[config.mk]
export PLATFORM = ihp-sg13g2
export DESIGN_NAME = pc_fetch_ctrl
export DESIGN_NICKNAME = d
export VERILOG_FILES = /design/src/rtl/pc_fetch_ctrl.sv
export SDC_FILE = /design/constraint.sdc
export NUM_CORES = 1
export LEC_CHECK = 0
export BUFFER_PORTS_ARGS = -buffer_cell sg13g2_buf_2
export CORE_UTILIZATION = 57
export CTS_BUF_LIST = sg13g2_buf_16
export DETAILED_ROUTE_END_ITERATION = 8
export PLACE_DENSITY = 0.89
export RECOVER_POWER = 25
export SLEW_MARGIN = 20
export SYNTH_ARGS = -nofsm -noshare
export SYNTH_HDL_FRONTEND = slang
export SYNTH_SLANG_ARGS = --single-unit
[constraint.sdc]
create_clock -name clk -period 2.33 [get_ports clk]
set_input_delay 0.3495 -clock clk [delete_from_list [all_inputs] [get_ports clk]]
set_output_delay 0.3495 -clock clk [all_outputs]
set_load 0.1 [all_outputs]
[src/rtl/pc_fetch_ctrl.sv]
// pc_fetch_ctrl
// -----------------------------------------------------------------------------
// Instruction-fetch controller for the IF stage. Owns the architectural PC,
// issues one outstanding fetch at a time to instruction memory over a
// valid/ready handshake, and presents returned instructions to the IF/ID
// register. Handles hazard stalls and branch redirects. A redirect always
// wins over a stall. A response that belongs to a squashed fetch is dropped
// and never raises inst_valid.
//
// Ports
//   clk, rst_n    : clock and asynchronous active-low reset
//   PC_added      : PC_address + 4 from the external PC adder
//   PC_jump       : redirect target. Valid while branch_taken is high.
//   branch_taken  : redirect request from EXE (highest priority)
//   stall         : hazard unit asks IF/ID to hold
//   PC_address    : current PC register, fed to the PC adder
//   im_req_valid  : fetch request valid
//   im_req_ready  : memory accepts the request
//   im_req_addr   : fetch address, held stable while the request waits
//   im_rsp_valid  : fetch data valid
//   im_rsp_data   : fetched instruction word
//   inst_valid    : instruction available to IF/ID
//   inst, inst_PC : instruction word and its PC
// -----------------------------------------------------------------------------
module pc_fetch_ctrl #(
    parameter int                     DATA_SIZE = 32,
    parameter logic [DATA_SIZE-1:0]   RESET_PC  = '0
) (
    input  logic                  clk,
    input  logic                  rst_n,
    input  logic [DATA_SIZE-1:0]  PC_added,
    input  logic [DATA_SIZE-1:0]  PC_jump,
    input  logic                  branch_taken,
    input  logic                  stall,
    output logic [DATA_SIZE-1:0]  PC_address,
    output logic                  im_req_valid,
    input  logic                  im_req_ready,
    output logic [DATA_SIZE-1:0]  im_req_addr,
    input  logic                  im_rsp_valid,
    input  logic [DATA_SIZE-1:0]  im_rsp_data,
    output logic                  inst_valid,
    output logic [DATA_SIZE-1:0]  inst,
    output logic [DATA_SIZE-1:0]  inst_PC
);

    typedef enum logic [2:0] {
        IDLE = 3'd0,
        REQ  = 3'd1,
        WAIT = 3'd2,
        DROP = 3'd3,
        HOLD = 3'd4
    } state_t;

    state_t                state, state_nx;
    logic [DATA_SIZE-1:0]  req_addr, req_addr_nx;
    logic [DATA_SIZE-1:0]  pc_nx;
    logic                  flush_pend, flush_pend_nx;
    logic                  inst_valid_nx;
    logic                  capture;

    assign im_req_valid = (state == REQ);
    assign im_req_addr  = req_addr;

    // Next-state and next-register logic.
    always_comb begin
        // NOTE: every signal gets a default before the case so that no path
        // leaves it unassigned, which would infer a latch.
        state_nx      = state;
        pc_nx         = PC_address;
        req_addr_nx   = req_addr;
        flush_pend_nx = flush_pend;
        inst_valid_nx = inst_valid;
        capture       = 1'b0;

        unique case (state)
            IDLE: begin
                state_nx = REQ;
                if (branch_taken) begin
                    pc_nx       = PC_jump;
                    req_addr_nx = PC_jump;
                end else begin
                    req_addr_nx = PC_address;
                end
            end

            REQ: begin
                if (im_req_ready) begin
                    // The accepted fetch is stale if a redirect arrived while
                    // it waited, or arrives now. Its response must be dropped.
                    state_nx      = (branch_taken || flush_pend) ? DROP : WAIT;
                    flush_pend_nx = 1'b0;
                    if (branch_taken) begin
                        pc_nx = PC_jump;
                    end
                end else if (branch_taken) begin
                    // The request address must stay stable, so only the PC
                    // moves. The squash is remembered until acceptance.
                    pc_nx         = PC_jump;
                    flush_pend_nx = 1'b1;
                end
            end

            WAIT: begin
                if (im_rsp_valid) begin
                    if (branch_taken) begin
                        pc_nx       = PC_jump;
                        req_addr_nx = PC_jump;
                        state_nx    = REQ;
                    end else begin
                        capture       = 1'b1;
                        inst_valid_nx = 1'b1;
                        state_nx      = HOLD;
                    end
                end else if (branch_taken) begin
                    pc_nx    = PC_jump;
                    state_nx = DROP;
                end
            end

            DROP: begin
                if (im_rsp_valid) begin
                    state_nx    = REQ;
                    req_addr_nx = branch_taken ? PC_jump : PC_address;
                    if (branch_taken) begin
                        pc_nx = PC_jump;
                    end
                end else if (branch_taken) begin
                    pc_nx = PC_jump;
                end
            end

            HOLD: begin
                if (branch_taken) begin
                    inst_valid_nx = 1'b0;
                    pc_nx         = PC_jump;
                    req_addr_nx   = PC_jump;
                    state_nx      = REQ;
                end else if (!stall) begin
                    inst_valid_nx = 1'b0;
                    pc_nx         = PC_added;
                    req_addr_nx   = PC_added;
                    state_nx      = REQ;
                end
            end

            default: begin
                state_nx = IDLE;
            end
        endcase
    end

    // NOTE: state registers use non-blocking assignments so that every flop
    // samples the pre-edge values, regardless of statement order.
    always_ff @(posedge clk or negedge rst_n) begin
        if (!rst_n) begin
            state      <= IDLE;
            PC_address <= RESET_PC;
            req_addr   <= RESET_PC;
            flush_pend <= 1'b0;
            inst_valid <= 1'b0;
            inst       <= '0;
            inst_PC    <= '0;
        end else begin
            state      <= state_nx;
            PC_address <= pc_nx;
            req_addr   <= req_addr_nx;
            flush_pend <= flush_pend_nx;
            inst_valid <= inst_valid_nx;
            if (capture) begin
                inst    <= im_rsp_data;
                inst_PC <= req_addr;
            end
        end
    end

endmodule

Word-level counts from Yosys, hierarchy flattened
Index checks and enable logic that the tools add are counted.
{ "classes": {"eq_ne": 11, "mux": 27, "n_reduce_logical": 12} }
{ "op_table": {"columns": ["op", "count"], "rows": [
  ["$mux 32", 6],
  ["$pmux 32 s4", 1],
  ["$pmux 32 s2", 1],
  ["$mux 3", 7],
  ["$pmux 3 s5", 1],
  ["$mux 1", 10],
  ["$ne 2x2->1 const B", 4],
  ["$reduce_and 4->1", 2],
  ["$eq 3x2->1 const B", 2],
  ["$ne 3x3->1 const B", 2],
  ["$reduce_bool 2->1", 3],
  ["$reduce_and 5->1", 1],
  ["$reduce_and 2->1", 2],
  ["$reduce_bool 4->1", 1],
  ["$reduce_or 4->1", 1],
  ["$eq 3x1->1 const B", 1],
  ["$eq 3x3->1 const B", 1],
  ["$logic_not 3->1", 1],
  ["$ne 2x1->1 const B", 1],
  ["$pmux 1 s2", 1],
  ["$logic_or 1x1->1", 1]
]} }
{ "word_totals": {"ff_bits": 133, "input_bits": 102, "out_inout_bits": 130, "wordCells": 57} }

Longest topological paths before layout
Gate-level depths: netlist (run 1).
{ "logic_depth": {"depth_word": 4, "ltp_mapped": 7, "depth_no_buf": 4} }

Worst setup path after synthesis (run 1)
Ideal clock, no wire load.
{ "synth_path": {"kind": "register to register", "start": "register state[0]", "end": "register flush_pend", "setup_time_ns": 0.133, "arrival_ns": 1.716, "required_time_ns": 2.197, "setup_slack_ns": 0.481, "path_stages_with_launch": 7, "path_buffers": 2, "period_less_slack_ns": 1.849, "path_cell_list": "dfrbpq_1 > buf_4 > buf_2 > inv_1 > nor3_1 > a21oi_1 > a21oi_1"} }
{ "synth_between": {"elab_chain_len": 2} }
{ "synth_lines": {"columns": ["item", "line", "text"], "rows": [
  ["start: declaration", "54", "state_t state, state_nx;"],
  ["start signal: assignment", "164", "state <= state_nx;"],
  ["$eq 3x1->1", null, null],
  ["named net im_req_valid", "36", "output logic im_req_valid,"],
  ["$reduce_and 2->1 (no line)", null, null],
  ["end signal: assignment", "167", "flush_pend <= flush_pend_nx;"],
  ["end: declaration", "57", "logic flush_pend, flush_pend_nx;"]
]} }
The timed path passes the listed nets, and every way through them passes these cells.
A chain may end at the register's enable or synchronous reset.

Worst setup path in the final report (run 1)
{ "layout_path": {"start": "register state[2]", "end": "register PC_address[13]"} }
{ "layout_between": {"elab_chain_len": 4, "elab_cells_between_ends": 10, "cone_classes": "eq/ne: 5; mux: 1; reduce/logical: 4"} }
{ "layout_lines": {"columns": ["item", "line", "text"], "rows": [
  ["$eq 3x1->1 (tied with other cells)", "75", "unique case (state)"],
  ["$reduce_or 4->1 (no line)", null, null],
  ["$reduce_bool 2->1 (no line)", null, null],
  ["$reduce_and 2->1 (no line)", null, null],
  ["end signal: assignment", "165", "PC_address <= pc_nx;"],
  ["end: declaration", "35", "output logic [DATA_SIZE-1:0] PC_address,"]
]} }
Parallel ways exist; a longest one is shown, timed or not.

==> run_results.csv, run 1 <==
group,metric,value,unit
logic_synthesis,ys_types,26,
detailed_routing,viasPerCell,6.76,
logic_synthesis,synth_top_area_share,51.0,%
finish,nets,1039,
setup_path,cp-start-kind,"flop",
finish,final_cells,940,
detailed_routing,dr_total_vias,6354,
place,post-place-cells,886,
sta,fmax,577,MHz
clocking,cts_buffers,49,
clocking,clock_path_buffers,3,
status,status,"finished with violations",
flow_run,drv_cap,0,
setup_path,crit_path_cell_trace,"buf_1 > buf_1 > inv_1 > a21oi_1 > buf_1 > buf_1 > a22oi_1 > o21ai_1",
detailed_routing,wl_per_cell,34.5,um
clocking,cts_setup_buffers,0,
setup_path,r2r_setup_slack,0.60,ns
sta,max_slew_margin,87.1,%
min_path,hold_class,"input pin to flop",
logic_synthesis,yosysMostFrequentCell,"mux2_1",
clocking,h-tree-depth,5,
logic_synthesis,synth_cells,616,
logic_synthesis,syn-cell-area,12800,um2
sta,min_period_over_period,74.4,%
die,die-height,185,um
pwr,p_leak,487,nW
clocking,hold_buffers,0,
detailed_routing,drt-initial-drc-count,484,
die,start_util,58.1,%
clocking,cts-root-buf,"buf_16",
die,num_rows,39,
place,placed_area,14800,um2
detailed_routing,wl_metal3,14600,um
finish,nFillCells,801,
logic_synthesis,ys_top_cells_by_area,"dfrbpq_1, mux2_1, a22oi_1",
sta,fin_crit,1.73,ns
sta,tightestPinTransition,0.324,ns
setup_path,cpPeakStageDelay,0.26,ns
sta,fin_worst_skew,0.00762,ns
die,die_w,185,um
finish,seqCellArea,6520,um2
setup_path,arrival,1.87,ns
sta,timing.final.hold_violations,0,
logic_synthesis,syn-num-nets,718,
setup_path,worstSetupPathType,"flop to flop",
pwr,powerDensity,791,nW/um2
finish,finish.instance_area,17000,um2
finish,area_growth,33.2,%
setup_path,cp_max_fo,8,
die,ios,232,
detailed_routing,wl_metal4,1680,um
clocking,cts_resized,0,
place,dp_hpwl,23700,um
clocking,cts_tree,"done",
grt,grt_max_degree,17,
clocking,clock_latency,0.28,ns
logic_synthesis,synth_area_per_cell,20.8,um2
die,tap_cells,0,
detailed_routing,drtAntennaViolNets,0,
setup_path,critPathSlowestCell,"buf_1",
setup_path,path_buf_inv,5,
setup_path,crit_required,2.47,ns
logic_synthesis,yosysSeqAreaShare,51.0,%
setup_path,endpoint_kind,"flop",
setup_path,cpMostUsedCell,"buf_1",
detailed_routing,drt-metal2-wl,16100,um
die,core_area,22000,um2
place,port-buffer-count,231,
detailed_routing,wirelength,32400,um
clocking,cts_sinks,133,
pwr,irDropWorstVdd,12000,uV
setup_path,critPathTopFamily,"buffers and inverters",
logic_synthesis,postSynthRegisterBits,133,
sta,slew_viol_final,0,
sta,setup_tns,0,ns
finish,multiInputGateArea,5420,um2
sta,drv_fanout,1,
clocking,path_clk_slew,0.02,ns
place,gp_congestion,0.562,
logic_synthesis,ys_warn_count,1,
grt,grt_pass1_wl,48300,um
logic_synthesis,synth_largest_area_cell,"dfrbpq_1",
sta,setup_viol,0,
status,violations,"fanout limit",
finish,antenna_cells,0,
sta,rsz0062_at_grt,"no",
grt,antenna_found_initial,0,
grt,grt_pass1_vias,6442,
logic_synthesis,synth_ff_type,"dfrbpq_1",
die,die_area,34100,um2
grt,grt_overflow,0,
logic_synthesis,yosys-top-cells-count,"mux2_1, dfrbpq_1, o21ai_1",
detailed_routing,firstDrtPassIters,4,
finish,drive_gt1_share,30.2,%
detailed_routing,drc,0,
grt,grtUsageTotal,12.5,%
[worst register-to-register path: stages, from the launching register on]
cell and delay (ns):
dfrbpq_1 0.23, buf_1 0.16, buf_1 0.20, inv_1 0.15, a21oi_1 0.17, buf_1 0.26, buf_1 0.25, a22oi_1 0.12
o21ai_1 0.06
[state kept, by name, summed over array words and instances (netlist names)]
register / count
inst_PC: 32
im_req_addr: 32
state: 3
flush_pend: 1
PC_address: 32
inst: 32
inst_valid: 1
[power breakdown]
part | switching (W) | internal, W
clock network | 0.00103 | 0.00305
registers | 0.000392 | 0.00424
logic | 0.00365 | 0.00111
[cell type report]
cell class	count	area share, %
clock buffers	49	13.1
inverters	5	0.160
clock inverters	5	0.160
multi-input cells	418	31.8
flip-flops and latches	133	38.3
repair buffers	330	16.5
[layout by cell type, fill, tap and decap left out, types with 4 or more instances in the layout]
cell / instances
buf_1: 97
buf_2: 233
a22oi_1: 94
nor2_1: 4
o21ai_1: 97
a21oi_1: 8
inv_1: 10
dfrbpq_1: 133
buf_16: 49
mux2_1: 158
and2_1: 36
[final timing paths]
path / cells past startpoint / start / endpoint
setup / recovery: 8 / state[2]$_DFFE_PN0P_ / PC_address[13]$_DFFE_PN0P_
hold / removal: 2 / im_req_ready / flush_pend$_DFFE_PN0P_
setup reg to reg: 8 / state[2]$_DFFE_PN0P_ / PC_address[13]$_DFFE_PN0P_
hold reg to reg: 2 / flush_pend$_DFFE_PN0P_ / flush_pend$_DFFE_PN0P_
max in group asynchronous: 4 / rst_n / inst[8]$_DFFE_PN0P_
min in group asynchronous: 1 / rst_n / inst_PC[25]$_DFFE_PN0P_
[metal layers]
layer | track usage, % | part of all wire (%) | up-vias
Metal3 | 19.4 | 45 | 268
Metal4 | 0.856 | 5.2 | 0
Metal5 | 0 | 0 | -
Metal1 | - | - | 3063
Metal2 | 30.8 | 50 | 3023
[metrics by stage]
stage          hold WS (ns)  setup slack (ns)  util (%)  power (W)
6_report              0.249             0.597      77.4     0.0135
5_1_grt               0.222             0.417      77.4     0.0138
4_1_cts               0.227             0.591      77.4     0.0135
3_5_place_dp          0.282             0.623      67.2    0.00936
3_3_place_gp          0.272             0.653      67.2    0.00928
2_1_floorplan         0.261             0.481         -    0.00840
[cell families (layout without fill, tap and decap cells)]
| family | after synthesis | count (layout) | synth area share (%) |
|---|---|---|---|
| DFF | 133 | 133 | 51.0 |
| buffers and inverters | 65 | 389 | 6.67 |
| AOI/OAI and AO/OA | 201 | 201 | 15.6 |
| and+or+nand+nor | 58 | 58 | 4.19 |
| xor gates and xnor gates | 1 | 1 | 0.114 |
| muxes | 158 | 158 | 22.4 |
Power figures use the tool's default switching activity.
==> inputs of run 2 (changes only) <==
--- a/config.mk
+++ b/config.mk
@@ -6,10 +6,10 @@
 export NUM_CORES = 1
 export LEC_CHECK = 0
 export BUFFER_PORTS_ARGS = -buffer_cell sg13g2_buf_2
-export CORE_UTILIZATION = 57
+export CORE_UTILIZATION = 48
 export CTS_BUF_LIST = sg13g2_buf_16
 export DETAILED_ROUTE_END_ITERATION = 8
-export PLACE_DENSITY = 0.89
+export PLACE_DENSITY = 0.8
 export RECOVER_POWER = 25
 export SLEW_MARGIN = 20
 export SYNTH_ARGS = -nofsm -noshare
==> constraint.sdc (replaced) <==
create_clock -name clk -period 1.45 [get_ports clk]
set_input_delay 0.2175 -clock clk [delete_from_list [all_inputs] [get_ports clk]]
set_output_delay 0.2175 -clock clk [all_outputs]
set_load 0.1 [all_outputs]
==> run 2 against run 1 <==
Effect of this change: the run still ends with fanout limit unresolved; sequential share of layout area down 1.1 points; non-clock buffer count up 33; critical path depth down 4; critical path type is now flop to primary output.
==> run_results.csv, run 2 (synthesis results as in run 1) <==
group,metric,value,unit
status,status,"finished with violations",
status,violations,"fanout limit",
clocking,cts-root-buf,"buf_16",
sta,fin_crit,1.34,ns
die,die-height,198,um
place,post-place-cells,919,
setup_path,cp-start-kind,"flop",
setup_path,worstRegToRegCells,6,
setup_path,critPathSlowestCell,"dfrbpq_1",
clocking,cts_sinks,133,
grt,grt_pass1_vias,6510,
pwr,irDropWorstVdd,15700,uV
grt,grtUsageTotal,10.5,%
detailed_routing,wirelength,31600,um
finish,final_cells,973,
setup_path,crit_path_cell_trace,"buf_1 > inv_1 > nor3_2 > buf_16",
sta,min_period_over_period,92.5,%
sta,timing.final.hold_violations,0,
detailed_routing,drc,0,
place,dp_hpwl,23900,um
setup_path,worstSetupPathType,"flop to primary output",
setup_path,cpPeakStageDelay,0.22,ns
clocking,hold_buffers,0,
detailed_routing,firstDrtPassIters,4,
sta,tightestPinTransition,0.264,ns
clocking,cts_buffers,49,
detailed_routing,wl_per_cell,32.4,um
sta,setup_tns,0,ns
clocking,clock_latency,0.29,ns
grt,grt_max_degree,17,
finish,final_common_cell,"buf_2",
clocking,path_clk_slew,0.02,ns
setup_path,cp_max_fo,8,
flow_run,drv_cap,0,
grt,grt_pass1_wl,47000,um
die,die_area,39300,um2
setup_path,critPathTopFamily,"buffers and inverters",
die,start_util,49.5,%
place,port-buffer-count,231,
setup_path,worstSetupStartpoint,"state[0]$_DFFE_PN0P_",
setup_path,cp_num_cells,4,
pwr,clkPwrFrac,30.1,%
finish,layout_common_cells,"buf_2, mux2_1, dfrbpq_1",
detailed_routing,viasPerCell,6.39,
clocking,clock_path_buffers,3,
die,die_w,198,um
setup_path,endpoint,"im_req_valid",
sta,fmax,746,MHz
clocking,h-tree-depth,5,
pwr,p_leak,694,nW
sta,rsz0062_at_grt,"no",
setup_path,crit_required,1.23,ns
die,ios,232,
finish,area_growth,37.0,%
finish,antenna_cells,0,
pwr,p_int,0.0136,W
grt,antenna_found_initial,0,
pwr,switching_share,37.1,%
finish,drive_gt1_share,32.3,%
place,gp_congestion,0.542,
setup_path,arrival,1.12,ns
sta,fin_worst_skew,0.0107,ns
pwr,pwr-share-seq,34.1,%
sta,slew_viol_final,0,
setup_path,reg2reg_to,"PC_address[19]$_DFFE_PN0P_",
detailed_routing,drtAntennaViolNets,0,
sta,max_slew_margin,89.5,%
die,num_rows,42,
pwr,comb_power_share,35.8,%
die,tap_cells,0,
die,core_area,25800,um2
grt,grt_overflow,0,
min_path,hold_class,"input pin to flop",
detailed_routing,dr_total_vias,6213,
finish,nets,1072,
clocking,cts_tree,"done",
pwr,powerDensity,1240,nW/um2
setup_path,r2r_setup_slack,0.13,ns
setup_path,path_buf_inv,3,
sta,setup_viol,0,
pwr,switchingPower,0.00805,W
detailed_routing,drt-initial-drc-count,527,
setup_path,reg2reg_from,"state[2]$_DFFE_PN0P_",
setup_path,endpoint_kind,"primary output",
sta,drv_fanout,1,
run 2: cell count changes in the layout (fill, tap and decap cells not counted):
cell,delta
buf_1,+5
nor3_2,+1
nor3_1,-1
buf_2,+13
buf_16,+1
a21oi_2,+1
buf_8,+8
a21oi_1,-1
buf_4,+6
run 2: cell type report:
type	count	area (um2)
repair buffers	363	3290
multi-input cells	418	5430
fillers	1138	8320
flip-flops and latches	133	6520
clock buffers	49	2220
clock inverters	5	27.2
inverters	5	27.2
run 2: power by group through the flow:
stage / Combinational [W] / Clock, W / Sequential (W)
3_3_place_gp: 0.00769 / 0 / 0.00739
2_1_floorplan: 0.00178 / 0 / 0.0117
6_report: 0.00775 / 0.00653 / 0.00740
4_1_cts: 0.00779 / 0.00655 / 0.00742
5_1_grt: 0.00802 / 0.00672 / 0.00754
3_5_place_dp: 0.00774 / 0 / 0.00742
run 2: worst register-to-register path: cells and delay by family (launching register included):
kind / cells / stage delay, ns
AOI/OAI and AO/OA: 2 / 0.17
buffers and inverters: 3 / 0.64
and+or+nand+nor: 1 / 0.12
DFF: 1 / 0.25
run 2: timing repair:
action                     in CTS  in global routing
setup buffers                   0                  0
resized for setup               0                  2
setup endpoints to repair       0                 14
run 2: worst min-delay path by stage:
stage                      startpoint                     end  depth (start not counted)
2_1_floorplan  flush_pend$_DFFE_PN0P_  flush_pend$_DFFE_PN0P_                          2
3_3_place_gp   flush_pend$_DFFE_PN0P_  flush_pend$_DFFE_PN0P_                          2
3_5_place_dp   flush_pend$_DFFE_PN0P_  flush_pend$_DFFE_PN0P_                          2
4_1_cts                  im_req_ready  flush_pend$_DFFE_PN0P_                          2
5_1_grt                  im_req_ready  flush_pend$_DFFE_PN0P_                          2
6_report                 im_req_ready  flush_pend$_DFFE_PN0P_                          2
run 2: routing by layer:
layer	track usage, %	vias to the layer above	wire [um]
Metal4	0.530	0	1240
Metal1	-	3126	-
Metal5	0	-	0
Metal3	17.1	187	14500
Metal2	25.2	2900	15800
run 2: through the flow:
step	setup WS [ns]	power, W	cell area [um2]	hold WS (ns)	utilization, %
after global placement	0.121	0.0151	15300	0.275	59.2
after detailed placement	0.119	0.0152	15300	0.275	59.2
after CTS	0.0994	0.0218	17500	0.0864	67.9
final	0.109	0.0217	17500	0.101	67.8
after global routing	0.00537	0.0223	17500	0.0634	67.8
after floorplan	0.124	0.0135	12800	0.261	-
